$ cat config.mk
export PLATFORM = asap7
export DESIGN_NAME = score_player
export DESIGN_NICKNAME = d
export VERILOG_FILES = /design/src/rtl/score_player.sv
export SDC_FILE = /design/constraint.sdc
export NUM_CORES = 1
export LEC_CHECK = 0
export ABC_AREA = 1
export BUFFER_PORTS_ARGS = -buffer_cell BUFx2_ASAP7_75t_R
export CAP_MARGIN = 5
export CORE_MARGIN = 0.75
export CORE_UTILIZATION = 60
export CORNER = BC
export DETAILED_ROUTE_END_ITERATION = 12
export PLACE_DENSITY = 0.81
export SLEW_MARGIN = 40
export SYNTH_ARGS = -nofsm -noshare
export SYNTH_HDL_FRONTEND = slang
export SYNTH_SLANG_ARGS = --single-unit
export TNS_END_PERCENT = 1
$ cat constraint.sdc
# times in ps, capacitances in fF
create_clock -name Clock -period 790 [get_ports Clock]
set_clock_uncertainty 20 [all_clocks]
set_input_delay 39.5 -clock Clock [delete_from_list [all_inputs] [get_ports Clock]]
set_output_delay 39.5 -clock Clock [all_outputs]
set_load 1 [all_outputs]
$ cat src/rtl/score_player.sv
// Score player: a writable register score of (key, duration) entries played back as a
// square wave, with start-address select, stop, loop, rests, end markers and inter-note gaps.
module score_player #(
  parameter int ADDR_BITS  = 5,
  parameter int KEY_BITS   = 3,
  parameter int NUM_KEYS   = 7,
  parameter int DUR_BITS   = 4,
  parameter int TICK_DIV   = 5000000,
  parameter int HALF_BASE  = 95556,
  parameter int HALF_STEP  = 10000,
  parameter int GAP_CYCLES = 500000
) (
  input  logic                 Clock,
  input  logic                 Reset,
  input  logic                 Start,
  input  logic                 Stop,
  input  logic                 Loop,
  input  logic [ADDR_BITS-1:0] StartAddress,
  input  logic                 WriteEnable,
  input  logic [ADDR_BITS-1:0] WriteAddress,
  input  logic [KEY_BITS-1:0]  WriteKey,
  input  logic [DUR_BITS-1:0]  WriteDuration,
  output logic                 Speaker,
  output logic                 Playing,
  output logic [ADDR_BITS-1:0] CurrentAddress,
  output logic [KEY_BITS-1:0]  CurrentKey,
  output logic                 Done
);

  localparam int DEPTH    = 2**ADDR_BITS;
  localparam int HALF_MAX = HALF_BASE + (NUM_KEYS - 1) * HALF_STEP;
  localparam int HW       = (HALF_MAX > 1) ? $clog2(HALF_MAX + 1) : 1;
  localparam int PW       = (TICK_DIV > 1) ? $clog2(TICK_DIV) : 1;
  localparam int GW       = (GAP_CYCLES > 1) ? $clog2(GAP_CYCLES) : 1;
  localparam logic [PW-1:0] PRESC_LAST = PW'(TICK_DIV - 1);
  localparam logic [GW-1:0] GAP_LAST   = GW'((GAP_CYCLES > 0) ? GAP_CYCLES - 1 : 0);

  typedef struct packed {
    logic [KEY_BITS-1:0] key;
    logic [DUR_BITS-1:0] dur;
  } entry_t;

  typedef enum logic [1:0] {S_IDLE, S_FETCH, S_PLAY, S_GAP} state_t;

  state_t               state, nxt;
  entry_t               score [DEPTH];
  entry_t               fetched;
  logic [ADDR_BITS-1:0] start_addr;
  logic                 first;
  logic [DUR_BITS-1:0]  ticks;
  logic [PW-1:0]        presc;
  logic [HW-1:0]        half_cnt, half_last;
  logic [GW-1:0]        gap_cnt;
  logic                 rest, play_end, gap_end;
  logic                 load_start, restart_loop, adv, done_set;
  int                   half_int;

  assign fetched  = score[CurrentAddress];
  assign Playing  = (state != S_IDLE);
  assign play_end = (presc == PRESC_LAST) && (ticks == DUR_BITS'(1));
  assign gap_end  = (gap_cnt == GAP_LAST);

  // Keys outside 1..NUM_KEYS are silent; only legal keys need a meaningful half period.
  assign rest      = (CurrentKey == '0) || (int'(CurrentKey) > NUM_KEYS);
  always_comb begin
    half_int = HALF_BASE + (NUM_KEYS - int'(CurrentKey)) * HALF_STEP;
  end
  assign half_last = HW'(half_int - 1);

  always_ff @(posedge Clock) begin
    if (!Reset) state <= S_IDLE;
    else        state <= nxt;
  end

  always_comb begin
    nxt          = state;
    load_start   = 1'b0;
    restart_loop = 1'b0;
    adv          = 1'b0;
    done_set     = 1'b0;
    if (Stop && state != S_IDLE) begin
      nxt = S_IDLE;
    end else if (Start && !Stop) begin
      nxt        = S_FETCH;
      load_start = 1'b1;
    end else begin
      case (state)
        S_FETCH: begin
          if (fetched.dur != '0) begin
            nxt = S_PLAY;
          end else if (first || !Loop) begin
            // An end marker on the first fetch would loop forever, so it always finishes.
            nxt      = S_IDLE;
            done_set = 1'b1;
          end else begin
            nxt          = S_FETCH;
            restart_loop = 1'b1;
          end
        end
        S_PLAY: begin
          if (play_end) begin
            if (GAP_CYCLES == 0) begin
              nxt = S_FETCH;
              adv = 1'b1;
            end else begin
              nxt = S_GAP;
            end
          end
        end
        S_GAP: begin
          if (gap_end) begin
            nxt = S_FETCH;
            adv = 1'b1;
          end
        end
        default: ;
      endcase
    end
  end

  always_ff @(posedge Clock) begin
    if (!Reset) begin
      for (int i = 0; i < DEPTH; i++) score[i] <= '0;
      CurrentAddress <= '0;
      CurrentKey     <= '0;
      Speaker        <= 1'b0;
      Done           <= 1'b0;
      start_addr     <= '0;
      first          <= 1'b0;
      ticks          <= '0;
      presc          <= '0;
      half_cnt       <= '0;
      gap_cnt        <= '0;
    end else begin
      if (WriteEnable) score[WriteAddress] <= '{key: WriteKey, dur: WriteDuration};
      Done <= done_set;

      if (load_start) begin
        start_addr     <= StartAddress;
        CurrentAddress <= StartAddress;
        first          <= 1'b1;
      end else if (restart_loop) begin
        CurrentAddress <= start_addr;
        first          <= 1'b1;
      end else if (adv) begin
        CurrentAddress <= CurrentAddress + 1'b1;
      end
      if (state == S_FETCH && nxt == S_PLAY) first <= 1'b0;

      if (state == S_FETCH) begin
        CurrentKey <= fetched.key;
        ticks      <= fetched.dur;
      end

      if (state != S_PLAY) begin
        presc <= '0;
      end else if (presc == PRESC_LAST) begin
        presc <= '0;
        ticks <= ticks - 1'b1;
      end else begin
        presc <= presc + 1'b1;
      end

      // Speaker is forced low whenever the next cycle is not a continuing note.
      if (state == S_PLAY && nxt == S_PLAY) begin
        if (rest) begin
          Speaker <= 1'b0;
        end else if (half_cnt == half_last) begin
          half_cnt <= '0;
          Speaker  <= ~Speaker;
        end else begin
          half_cnt <= half_cnt + 1'b1;
        end
      end else begin
        half_cnt <= '0;
        Speaker  <= 1'b0;
      end

      if (state == S_GAP) gap_cnt <= gap_cnt + 1'b1;
      else                gap_cnt <= '0;
    end
  end

endmodule

==> results.txt, run 1 <==
status -> completed
TritonCTS Buffers -> 37
worst setup margin -> 268 ps
critical path required time -> 829 ps
R2R cell count -> 15
worst hold path class -> input pin to flop
Worst slew margin -> 0.0486
Max VDD drop -> 3.65 mV
CTS Sinks -> 311
via count -> 18300
Synth warnings -> 1
RSZ-0062 raised after global routing -> false
total gr overflow -> 0
Worst R2R End -> half_cnt[3]
Min Clock Period, post-route -> 522 ps
final period utilization -> 0.661
# rows -> 75
Die Ht -> 21.9 um
last element of the critical path -> half_cnt[3]
Setup crit end kind -> flop
GPL Wtd Cong -> 0.588
Final TNS setup -> 0 ps
critical-path maximum fanout -> 97
vias in the first global route -> 16500
Die X-Extent -> 21.9 um
commonest non-fill, non-tap cell in the layout -> INVx1
commonest cells after routing, fill and taps aside -> 376 x INVx1, 308 x DFFHQNx1, 229 x AO32x1, 212 x NOR2x1, 172 x AOI21x1
CP Launch Type -> flop
largest net degree at the start of global routing -> 98
CTS tree -> done
htree depth -> 2
final antenna-violating net count -> 0
core area -> 413 um^2
DR WL/cell -> 2.34 um
delay of the slowest critical-path stage -> 97 ps
crit-path cells -> BUFx6f -> NOR2x1 -> INVx1 -> AOI21x1 -> AOI21x1 -> NAND2x1 -> AOI21x1 -> NOR2x1 -> NAND2x1 -> NOR2x1 -> NAND2x1 -> AND2x2 -> OAI21x1 -> BUFx6f -> NOR3x1
post-synthesis register bit count -> 311
first-pass GRT wire length -> 8270 um
Placed Instances -> 2125
measured slew at the worst slew-check pin -> 304 ps
Syn Area/Cell -> 0.120 um^2
Clock Pin Slew Worst Setup and Hold Paths -> 14 ps
Synth cell types -> 38
First-pass DRT Iterations -> 4
r2r setup slk -> 268 ps
Post-Synthesis Cells -> 2087
Final Slew Violations -> 0
final setup vio count -> 0
GRT Util Overall -> 0.130
Area growth syn-to-layout -> 3.36%
I/O pin count -> 34
Post-Syn Nets -> 2112
Critical Path AT -> 562 ps
Worst path top cell family by delay -> simple AND/OR/NAND/NOR gates
CP Class -> flop to flop
PwrDens -> 5010 mW/mm^2
Mapped Area -> 251 um^2
detailed placement HPWL -> 3220 um
Starting Density -> 0.606
critical path depth -> 15
Ant. Diodes -> 0
die area -> 481 um^2
Critical path buffers and inverters -> 3
Nets -> 2081
drt drc -> 0
Fmax achieved -> 1.91 GHz
fraction of layout cells with a size suffix above 1 -> 0.139
Via density -> 8.19
dpl ws -> 300 ps
Max Cap Viol -> 0
LEAKAGE -> 160 nW
Clk Tree Root Cell -> BUFx4
Worst-Skew Late Latency -> 73 ps
Total Wirelength -> 5220 um
port bufs -> 33
Filler Cells Inserted -> 1976
register area share after synthesis -> 0.362
CP max stage cell -> DFFHQNx3
DRT iter0 DRCs -> 569
Non-Filler Instances -> 2233
CTS Buffer Depth -> 3
Fin. Hold Viols -> 0
==> registers in the layout, summed over array words and instances (netlist names), named ones only <==
signal,flops
CurrentAddress,5
CurrentKey,3
Done,1
Speaker,1
first,1
gap_cnt,19
half_cnt,18
presc,23
score,224
start_addr,5
state,2
ticks,4
==> cell usage after synthesis (all sizes together) <==
| master | number | area [um^2] |
|---|---|---|
| OR4 | 5 | 0.510 |
| OA21 | 62 | 6.33 |
| XNOR2 | 7 | 1.12 |
| DFFHQN | 311 | 90.7 |
| BUF | 159 | 13.0 |
| AND2 | 31 | 2.71 |
| XOR2 | 22 | 3.53 |
| FA | 2 | 0.408 |
| AND4 | 7 | 0.714 |
| AO221 | 2 | 0.292 |
| AOI21 | 172 | 20.1 |
| AND5 | 7 | 0.816 |
| OR3 | 8 | 0.714 |
| AO21 | 98 | 8.57 |
| NAND2 | 130 | 11.4 |
| AO32 | 229 | 26.7 |
| INV | 381 | 16.8 |
| OA211 | 1 | 0.117 |
| NAND3 | 5 | 0.802 |
| OAI21 | 136 | 15.9 |
| AOI22 | 1 | 0.146 |
| AND3 | 67 | 5.86 |
| OAI22 | 1 | 0.146 |
| OR5 | 4 | 0.467 |
| OR2 | 1 | 0.0875 |
| AO22 | 1 | 0.131 |
| NOR2 | 213 | 18.7 |
| NOR3 | 24 | 3.85 |
==> metrics by stage <==
stage               utilization  cell area [um^2]  power, mW  hold WS, ps
global route              0.627               259       1.32         3.22
floorplan                     -               251      0.777         15.5
CTS                       0.625               258       1.29         3.75
finish                    0.627               259       1.30         4.41
global placement          0.594               246      0.788         16.6
detailed placement        0.595               246      0.789         16.8
==> worst min-delay path by stage <==
| stage | start | end | slack, ps | cells after the start |
|---|---|---|---|---|
| global route | WriteDuration[0] | score[2][0] | 3 | 3 |
| CTS | StartAddress[1] | flop | 4 | 7 |
| global placement | presc[19] | presc[19] | 17 | 1 |
| detailed placement | presc[19] | presc[19] | 17 | 1 |
| floorplan | presc[19] | presc[19] | 16 | 1 |
| finish | WriteDuration[0] | score[2][0] | 4 | 3 |
==> cells by family (layout without fill, tap and decap cells) <==
logic type | count (synthesis) | after routing | share of synthesized area
fa+ha+maj | 2 | 2 | 0.00163
xor+xnor | 29 | 29 | 0.0186
simple gates | 502 | 502 | 0.186
compound gates | 703 | 703 | 0.313
buf+inv | 540 | 536 | 0.119
flops | 311 | 311 | 0.362
==> report_power, final <==
part,switching (mW),internal (mW)
sequential,0.0109,0.604
clock,0.219,0.298
combinational,0.111,0.0545
total,0.340,0.957
==> worst reg2reg max path: cells and delay by family (launching register included) <==
kind	cells	stage delay, ps
simple gates	8	232
buf+inv	3	101
compound gates	4	60
flops	1	97
==> area by class of cell <==
| cell class | instances | area (um^2) | share of cell area |
|---|---|---|---|
| clock buffers | 64 | 9.52 | 0.0368 |
| clock inverters | 2 | 0.146 | 0.000563 |
| inverters | 381 | 16.8 | 0.0649 |
| multi-input cells | 1236 | 130 | 0.502 |
| flip-flops and latches | 311 | 90.8 | 0.350 |
| well taps | 150 | 4.37 | 0.0169 |
| repair buffers | 89 | 7.28 | 0.0281 |
==> repair_timing <==
item / in CTS / in global routing
hold buffers: 38 / 0
resized for setup: 0 / 0
endpoints found under the hold margin: 140 / 0
setup buffers: 0 / 0
==> per-layer routing <==
metal,part of all wire,global-route usage,wire length [um]
M2,0.34,0.307,1780
M3,0.51,0.276,2650
M4,0.13,0.0262,682
M5,0.020,0.0215,102
M6,0.00038,0,2
M7,0,0,0
(Power assumes the default switching activity.)
==> run 2, diff against run 1 <==
==> constraint.sdc (replaced) <==
# times in ps, capacitances in fF
create_clock -name Clock -period 520 [get_ports Clock]
set_clock_uncertainty 20 [all_clocks]
set_input_delay 26 -clock Clock [delete_from_list [all_inputs] [get_ports Clock]]
set_output_delay 26 -clock Clock [all_outputs]
set_load 1 [all_outputs]
==> run 2 against run 1 <==
Net effect: global-route usage increased by 0.28 points; critical endpoint is now half_cnt[1]; setup slack got worse by 200 ps; worst hold slack improved by 1.1 ps; via count increased by 1.1%; clock power increased by 46%; core utilization increased by 0.74 points; final area increased by 1.2%; wire length increased by 2.1%; flip-flop and latch count unchanged.
==> results.txt, run 2 (synthesis results as in run 1) <==
Total Wirelength -> 5330 um (was 5220 um)
# rows -> 75 (unchanged)
Filler Cells Inserted -> 1968 (was 1976)
critical-path maximum fanout -> 45 (was 97)
crit-path cells -> INVx3 -> BUFx6f -> NOR2x1 -> OAI21x1 -> AOI21x1 -> OAI21x1 -> AOI21x1 -> NOR2x1 -> NAND2x1 -> NOR2x1 -> NAND2x1 -> AND2x2 -> OAI21x1 -> BUFx6f -> NOR3x1 (was BUFx6f -> NOR2x1 -> INVx1 -> AOI21x1 -> AOI21x1 -> NAND2x1 -> AOI21x1 -> NOR2x1 -> NAND2x1 -> NOR2x1 -> NAND2x1 -> AND2x2 -> OAI21x1 -> BUFx6f -> NOR3x1)
Max VDD drop -> 3.00 mV (was 3.65 mV)
critical path required time -> 562 ps (was 829 ps)
final instance area -> 262 um^2 (was 259 um^2)
CTS tree -> done (unchanged)
Reg power frac -> 0.478 (was 0.474)
measured slew at the worst slew-check pin -> 174 ps (was 304 ps)
CP Class -> flop to flop (unchanged)
first-pass GRT wire length -> 8370 um (was 8270 um)
Clock Pin Slew Worst Setup and Hold Paths -> 12 ps (was 14 ps)
Fmax achieved -> 2.22 GHz (was 1.91 GHz)
Worst-Skew Late Latency -> 76 ps (was 73 ps)
Min Clock Period, post-route -> 451 ps (was 522 ps)
utilization after layout -> 0.634 (was 0.627)
Final TNS setup -> 0 ps (unchanged)
power share of the combinational group -> 0.135 (was 0.127)
final setup vio count -> 0 (unchanged)
Worst path top cell family by delay -> buffers and inverters (was simple AND/OR/NAND/NOR gates)
delay of the slowest critical-path stage -> 74 ps (was 97 ps)
CP Launch Type -> flop (unchanged)
Critical path buffers and inverters -> 3 (unchanged)
Final Slew Violations -> 0 (unchanged)
fraction of layout cells with a size suffix above 1 -> 0.157 (was 0.139)
core area -> 413 um^2 (unchanged)
DR WL/cell -> 2.34 um (about the same)
DP Area -> 247 um^2 (was 246 um^2)
commonest cells after routing, fill and taps aside -> 377 x INVx1, 308 x DFFHQNx1, 229 x AO32x1, 212 x NOR2x1, 172 x AOI21x1 (was 376 x INVx1, 308 x DFFHQNx1, 229 x AO32x1, 212 x NOR2x1, 172 x AOI21x1)
commonest non-fill, non-tap cell in the layout -> INVx1 (unchanged)
LEAKAGE -> 162 nW (was 160 nW)
Starting Density -> 0.606 (unchanged)
port bufs -> 33 (unchanged)
worst hold path class -> input pin to flop (unchanged)
Resize count post-CTS -> 0 (unchanged)
Pint -> 1.43 mW (was 0.957 mW)
Reg with most FFs -> score (unchanged)
clock share of power -> 0.388 (was 0.399)
CTS Sinks -> 311 (unchanged)
GPL Wtd Cong -> 0.600 (was 0.588)
Setup crit end kind -> flop (unchanged)
detailed placement HPWL -> 3300 um (was 3220 um)
Nets -> 2126 (was 2081)
post-CTS setup buffers -> 0 (unchanged)
Sw Ratio -> 0.264 (was 0.262)
htree depth -> 2 (unchanged)
Ant. Diodes -> 0 (unchanged)
Via density -> 8.13 (was 8.19)
Area growth syn-to-layout -> 4.59% (was 3.36%)
via count -> 18500 (was 18300)
total gr overflow -> 0 (unchanged)
DRT iter0 DRCs -> 513 (was 569)
Die Ht -> 21.9 um (unchanged)
I/O pin count -> 34 (unchanged)
Largest register FFs -> 224 (unchanged)
status -> completed (unchanged)
Die X-Extent -> 21.9 um (unchanged)
Psw -> 0.513 mW (was 0.340 mW)
worst setup margin -> 69.3 ps (was 268 ps)
dpl ws -> 86.7 ps (was 300 ps)
Critical Path AT -> 493 ps (was 562 ps)
CP max stage cell -> DFFHQNx3 (unchanged)
First-pass DRT Iterations -> 4 (unchanged)
vias in the first global route -> 16700 (was 16500)
Fin. Hold Viols -> 0 (unchanged)
GRT Util Overall -> 0.133 (was 0.130)
die area -> 481 um^2 (unchanged)
PwrDens -> 7420 mW/mm^2 (was 5010 mW/mm^2)
Max Cap Viol -> 0 (unchanged)
Pwr Total -> 1.94 mW (was 1.30 mW)
largest net degree at the start of global routing -> 65 (was 98)
final period utilization -> 0.867 (was 0.661)
biggest regs -> score: 224 flops, presc: 23 flops, gap_cnt: 19 flops (unchanged)
TritonCTS Buffers -> 37 (unchanged)
CTS Buffer Depth -> 3 (unchanged)
Worst slew margin -> 0.457 (was 0.0486)
final antenna-violating net count -> 0 (unchanged)
RSZ-0062 raised after global routing -> false (unchanged)
Clk Tree Root Cell -> BUFx4 (unchanged)
drt drc -> 0 (unchanged)
-- run 2: layout make-up --
| cell class | instances | area [um^2] | share of cell area |
|---|---|---|---|
| multi-input combinational | 1236 | 130 | 0.496 |
| sequential | 311 | 90.8 | 0.346 |
| inverter | 381 | 16.8 | 0.0641 |
| timing repair buffer | 134 | 10.8 | 0.0412 |
| clock buffer | 63 | 9.08 | 0.0347 |
| tap | 150 | 4.37 | 0.0167 |
| clock inverter | 2 | 0.146 | 0.000556 |
-- run 2: worst register-to-register path, delay by kind of cell, from the launching register on --
family / cells / stage delay (ps)
simple gates: 7 / 115
buf+inv: 3 / 146
compound gates: 5 / 85
flops: 1 / 74
-- run 2: final timing paths --
check                 start  slack (ps)           to  depth (start not counted)
hold reg to reg   presc[19]          17    presc[19]                          1
setup reg to reg       flop          69  half_cnt[1]                         15
setup / recovery       flop          69  half_cnt[1]                         15
hold / removal        Reset           5   gap_cnt[1]                          5
-- run 2: power groups by stage --
stage / registers (mW) / logic [mW] / clock network (mW)
2_1_floorplan: 0.951 / 0.229 / 0
3_3_place_gp: 0.957 / 0.244 / 0
3_5_place_dp: 0.957 / 0.244 / 0
4_1_cts: 0.930 / 0.258 / 0.756
5_1_grt: 0.929 / 0.270 / 0.787
6_report: 0.929 / 0.262 / 0.754
-- run 2: timing repair --
| action | in CTS | in global routing |
|---|---|---|
| hold buffers | 74 | 1 |
| endpoints found under the hold margin | 254 | 1 |
| endpoints found under the setup margin | 0 | 0 |
-- run 2: metrics by stage --
| stage | hold WS [ps] | instances |
|---|---|---|
| 6_report | 5.46 | 2277 |
| 5_1_grt | 1.76 | 2277 |
| 3_3_place_gp | 16.7 | 2135 |
| 4_1_cts | 0.445 | 2274 |
| 2_1_floorplan | 11.2 | 2087 |
| 3_5_place_dp | 17.4 | 2135 |
-- run 2: layer usage --
metal  vias to the layer above  global-route usage  routed length, um
M1                        7099                   -                  -
M2                        9964               0.305               1770
M3                        1313               0.279               2690
M4                         126              0.0356                742
M5                           2              0.0254                128
M6                           0                   0                  1
M7                           -                   0                  0
==> run 3, diff against run 2 <==
--- a/config.mk
+++ b/config.mk
@@ -6,13 +6,14 @@
 export NUM_CORES = 1
 export LEC_CHECK = 0
 export ABC_AREA = 1
-export BUFFER_PORTS_ARGS = -buffer_cell BUFx2_ASAP7_75t_R
 export CAP_MARGIN = 5
 export CORE_MARGIN = 0.75
 export CORE_UTILIZATION = 60
 export CORNER = BC
+export CTS_CLUSTER_SIZE = 10
 export DETAILED_ROUTE_END_ITERATION = 12
-export PLACE_DENSITY = 0.81
+export DONT_BUFFER_PORTS = 1
+export PLACE_DENSITY = 0.8
 export SLEW_MARGIN = 40
 export SYNTH_ARGS = -nofsm -noshare
 export SYNTH_HDL_FRONTEND = slang
==> run 3 against run 2 <==
Net effect: cell count increased by 0.35%; combinational power about the same; register-to-register slack improved by 3 ps; setup slack improved by 3.3 ps; first-iteration DRC count grew 6.8%; clock power shrank 8.8%; die area unchanged; core utilization grew 0.064 points; wire length rose by 2.5%; non-clock buffer count rose by 16; sequential share of layout area hardly changed; clock-buffer cell count decreased by 7.
==> results.txt, run 3 (synthesis results as in run 1) <==
status -> completed (unchanged)
biggest regs -> score: 224 flops, presc: 23 flops, gap_cnt: 19 flops (unchanged)
Max Cap Viol -> 0 (unchanged)
final period utilization -> 0.860 (was 0.867)
Non-Filler Instances -> 2285 (was 2277)
measured slew at the worst slew-check pin -> 185 ps (was 174 ps)
CP Class -> flop to flop (unchanged)
via count -> 18800 (was 18500)
Worst slew margin -> 0.422 (was 0.457)
Largest register FFs -> 224 (unchanged)
htree depth -> 2 (unchanged)
first-pass GRT wire length -> 8530 um (was 8370 um)
Critical Path AT -> 490 ps (was 493 ps)
Clk Tree Root Cell -> BUFx4 (unchanged)
GPL Wtd Cong -> 0.596 (was 0.600)
utilization after layout -> 0.635 (was 0.634)
CTS tree -> done (unchanged)
Filler Cells Inserted -> 1959 (was 1968)
Fmax achieved -> 2.24 GHz (was 2.22 GHz)
die area -> 481 um^2 (unchanged)
Worst R2R End -> Speaker (was half_cnt[1])
Placed Instances -> 2104 (was 2135)
final antenna-violating net count -> 0 (unchanged)
critical path required time -> 563 ps (was 562 ps)
Pwr Total -> 1.88 mW (was 1.94 mW)
CP Launch Type -> flop (unchanged)
DRT iter0 DRCs -> 548 (was 513)
commonest non-fill, non-tap cell in the layout -> INVx1 (unchanged)
CTS Buffer Depth -> 3 (unchanged)
hold-critical path depth -> 7 (was 5)
LEAKAGE -> 163 nW (was 162 nW)
First-pass DRT Iterations -> 4 (unchanged)
core area -> 413 um^2 (unchanged)
GRT Util Overall -> 0.136 (was 0.133)
R2R cell count -> 16 (was 15)
sequential cell area -> 90.8 um^2 (unchanged)
critical-path maximum fanout -> 32 (was 45)
Clock Pin Slew Worst Setup and Hold Paths -> 12 ps (about the same)
Worst Hold Path EP -> Done (was gap_cnt[1])
Area growth syn-to-layout -> 4.69% (was 4.59%)
Via density -> 8.21 (was 8.13)
total gr overflow -> 0 (unchanged)
Setup crit end kind -> flop (unchanged)
detailed placement HPWL -> 3320 um (was 3300 um)
DR WL/cell -> 2.39 um (was 2.34 um)
PwrDens -> 7180 mW/mm^2 (was 7420 mW/mm^2)
r2r setup slk -> 73 ps (was 69 ps)
Total Wirelength -> 5460 um (was 5330 um)
Resize count post-CTS -> 0 (unchanged)
Min Clock Period, post-route -> 447 ps (was 451 ps)
drt drc -> 0 (unchanged)
Die X-Extent -> 21.9 um (unchanged)
Nets -> 2143 (was 2126)
# rows -> 75 (unchanged)
Reg with most FFs -> score (unchanged)
Die Ht -> 21.9 um (unchanged)
Starting Density -> 0.606 (unchanged)
final setup vio count -> 0 (unchanged)
Worst-Skew Late Latency -> 74 ps (was 76 ps)
Ant. Diodes -> 0 (unchanged)
commonest cells after routing, fill and taps aside -> 377 x INVx1, 308 x DFFHQNx1, 229 x AO32x1, 212 x NOR2x1, 172 x AOI21x1 (unchanged)
hold_ws -> 7.00 ps (was 5.46 ps)
multi-input logic area -> 130 um^2 (unchanged)
RSZ-0062 raised after global routing -> false (unchanged)
port bufs -> 0 (was 33)
CTS Sinks -> 311 (unchanged)
vias in the first global route -> 17000 (was 16700)
I/O pin count -> 34 (unchanged)
TritonCTS Buffers -> 38 (was 37)
Final Slew Violations -> 0 (unchanged)
worst hold path class -> input pin to flop (unchanged)
largest net degree at the start of global routing -> 90 (was 65)
hold path startpoint -> Loop (was Reset)
Fin. Hold Viols -> 0 (unchanged)
fraction of layout cells with a size suffix above 1 -> 0.160 (was 0.157)
Final TNS setup -> 0 ps (unchanged)
Max VDD drop -> 3.05 mV (was 3.00 mV)
[run 3: cell types whose count changed in the layout (fill, tap and decap cells not counted), sizes merged]
| cell | delta |
|---|---|
| BUF | +9 |
| INV | -1 |
[run 3: area by class of cell]
cell class                 instances  area share
sequential                       311       0.346
clock buffer                      56      0.0302
multi-input combinational       1236       0.496
tap                              150      0.0167
timing repair buffer             150      0.0469
clock inverter                     1    0.000278
inverter                         381      0.0640
[run 3: layer usage]
| metal | vias to the layer above | track usage | wire length [um] |
|---|---|---|---|
| M7 | - | 0 | 0 |
| M6 | 0 | 0 | 0 |
| M5 | 0 | 0.0216 | 105 |
| M4 | 107 | 0.0383 | 735 |
| M3 | 1393 | 0.295 | 2830 |
| M2 | 10100 | 0.304 | 1790 |
| M1 | 7123 | - | - |
[run 3: power breakdown]
group / internal [mW] / leakage (nW) / total (mW) / switching, mW
clock: 0.370 / 6.56 / 0.688 / 0.319
combinational: 0.0893 / 105 / 0.265 / 0.175
sequential: 0.918 / 51.5 / 0.930 / 0.0124
total: 1.38 / 163 / 1.88 / 0.506
[run 3: worst max path at each step]
stage	start	end	slack, ps	cells past startpoint
final	flop	Speaker	73	16
after global routing	flop	Speaker	59	16
after global placement	flop	first	67	14
after floorplan	flop	first	232	15
after detailed placement	flop	Speaker	99	16
after CTS	flop	Speaker	92	16
[run 3: critical path, stage by stage (launching register included)]
cell and delay, ps:
DFFHQNx3 79, INVx3 43, BUFx6f 38, NAND2x1 10
AND2x2 18, INVx1 8, AOI21x1 9, NAND2x1 10
AOI21x1 13, NOR2x1 19, NAND2x1 18, NOR2x1 15
NAND2x1 11, AND2x2 18, OAI21x1 29, BUFx6f 28
NOR3x1 11
[run 3: what timing repair did]
action / CTS / global route
setup endpoints to repair: 0 / 0
hold buffers: 121 / 0
setup buffers: 0 / 0
endpoints found under the hold margin: 289 / 0
[run 3: through the flow]
| stage | setup WS [ps] | cell area (um^2) |
|---|---|---|
| after floorplan | 232 | 251 |
| after global placement | 67.3 | 245 |
| after detailed placement | 98.7 | 245 |
| after CTS | 91.8 | 262 |
| after global routing | 59.3 | 262 |
| final | 72.6 | 262 |
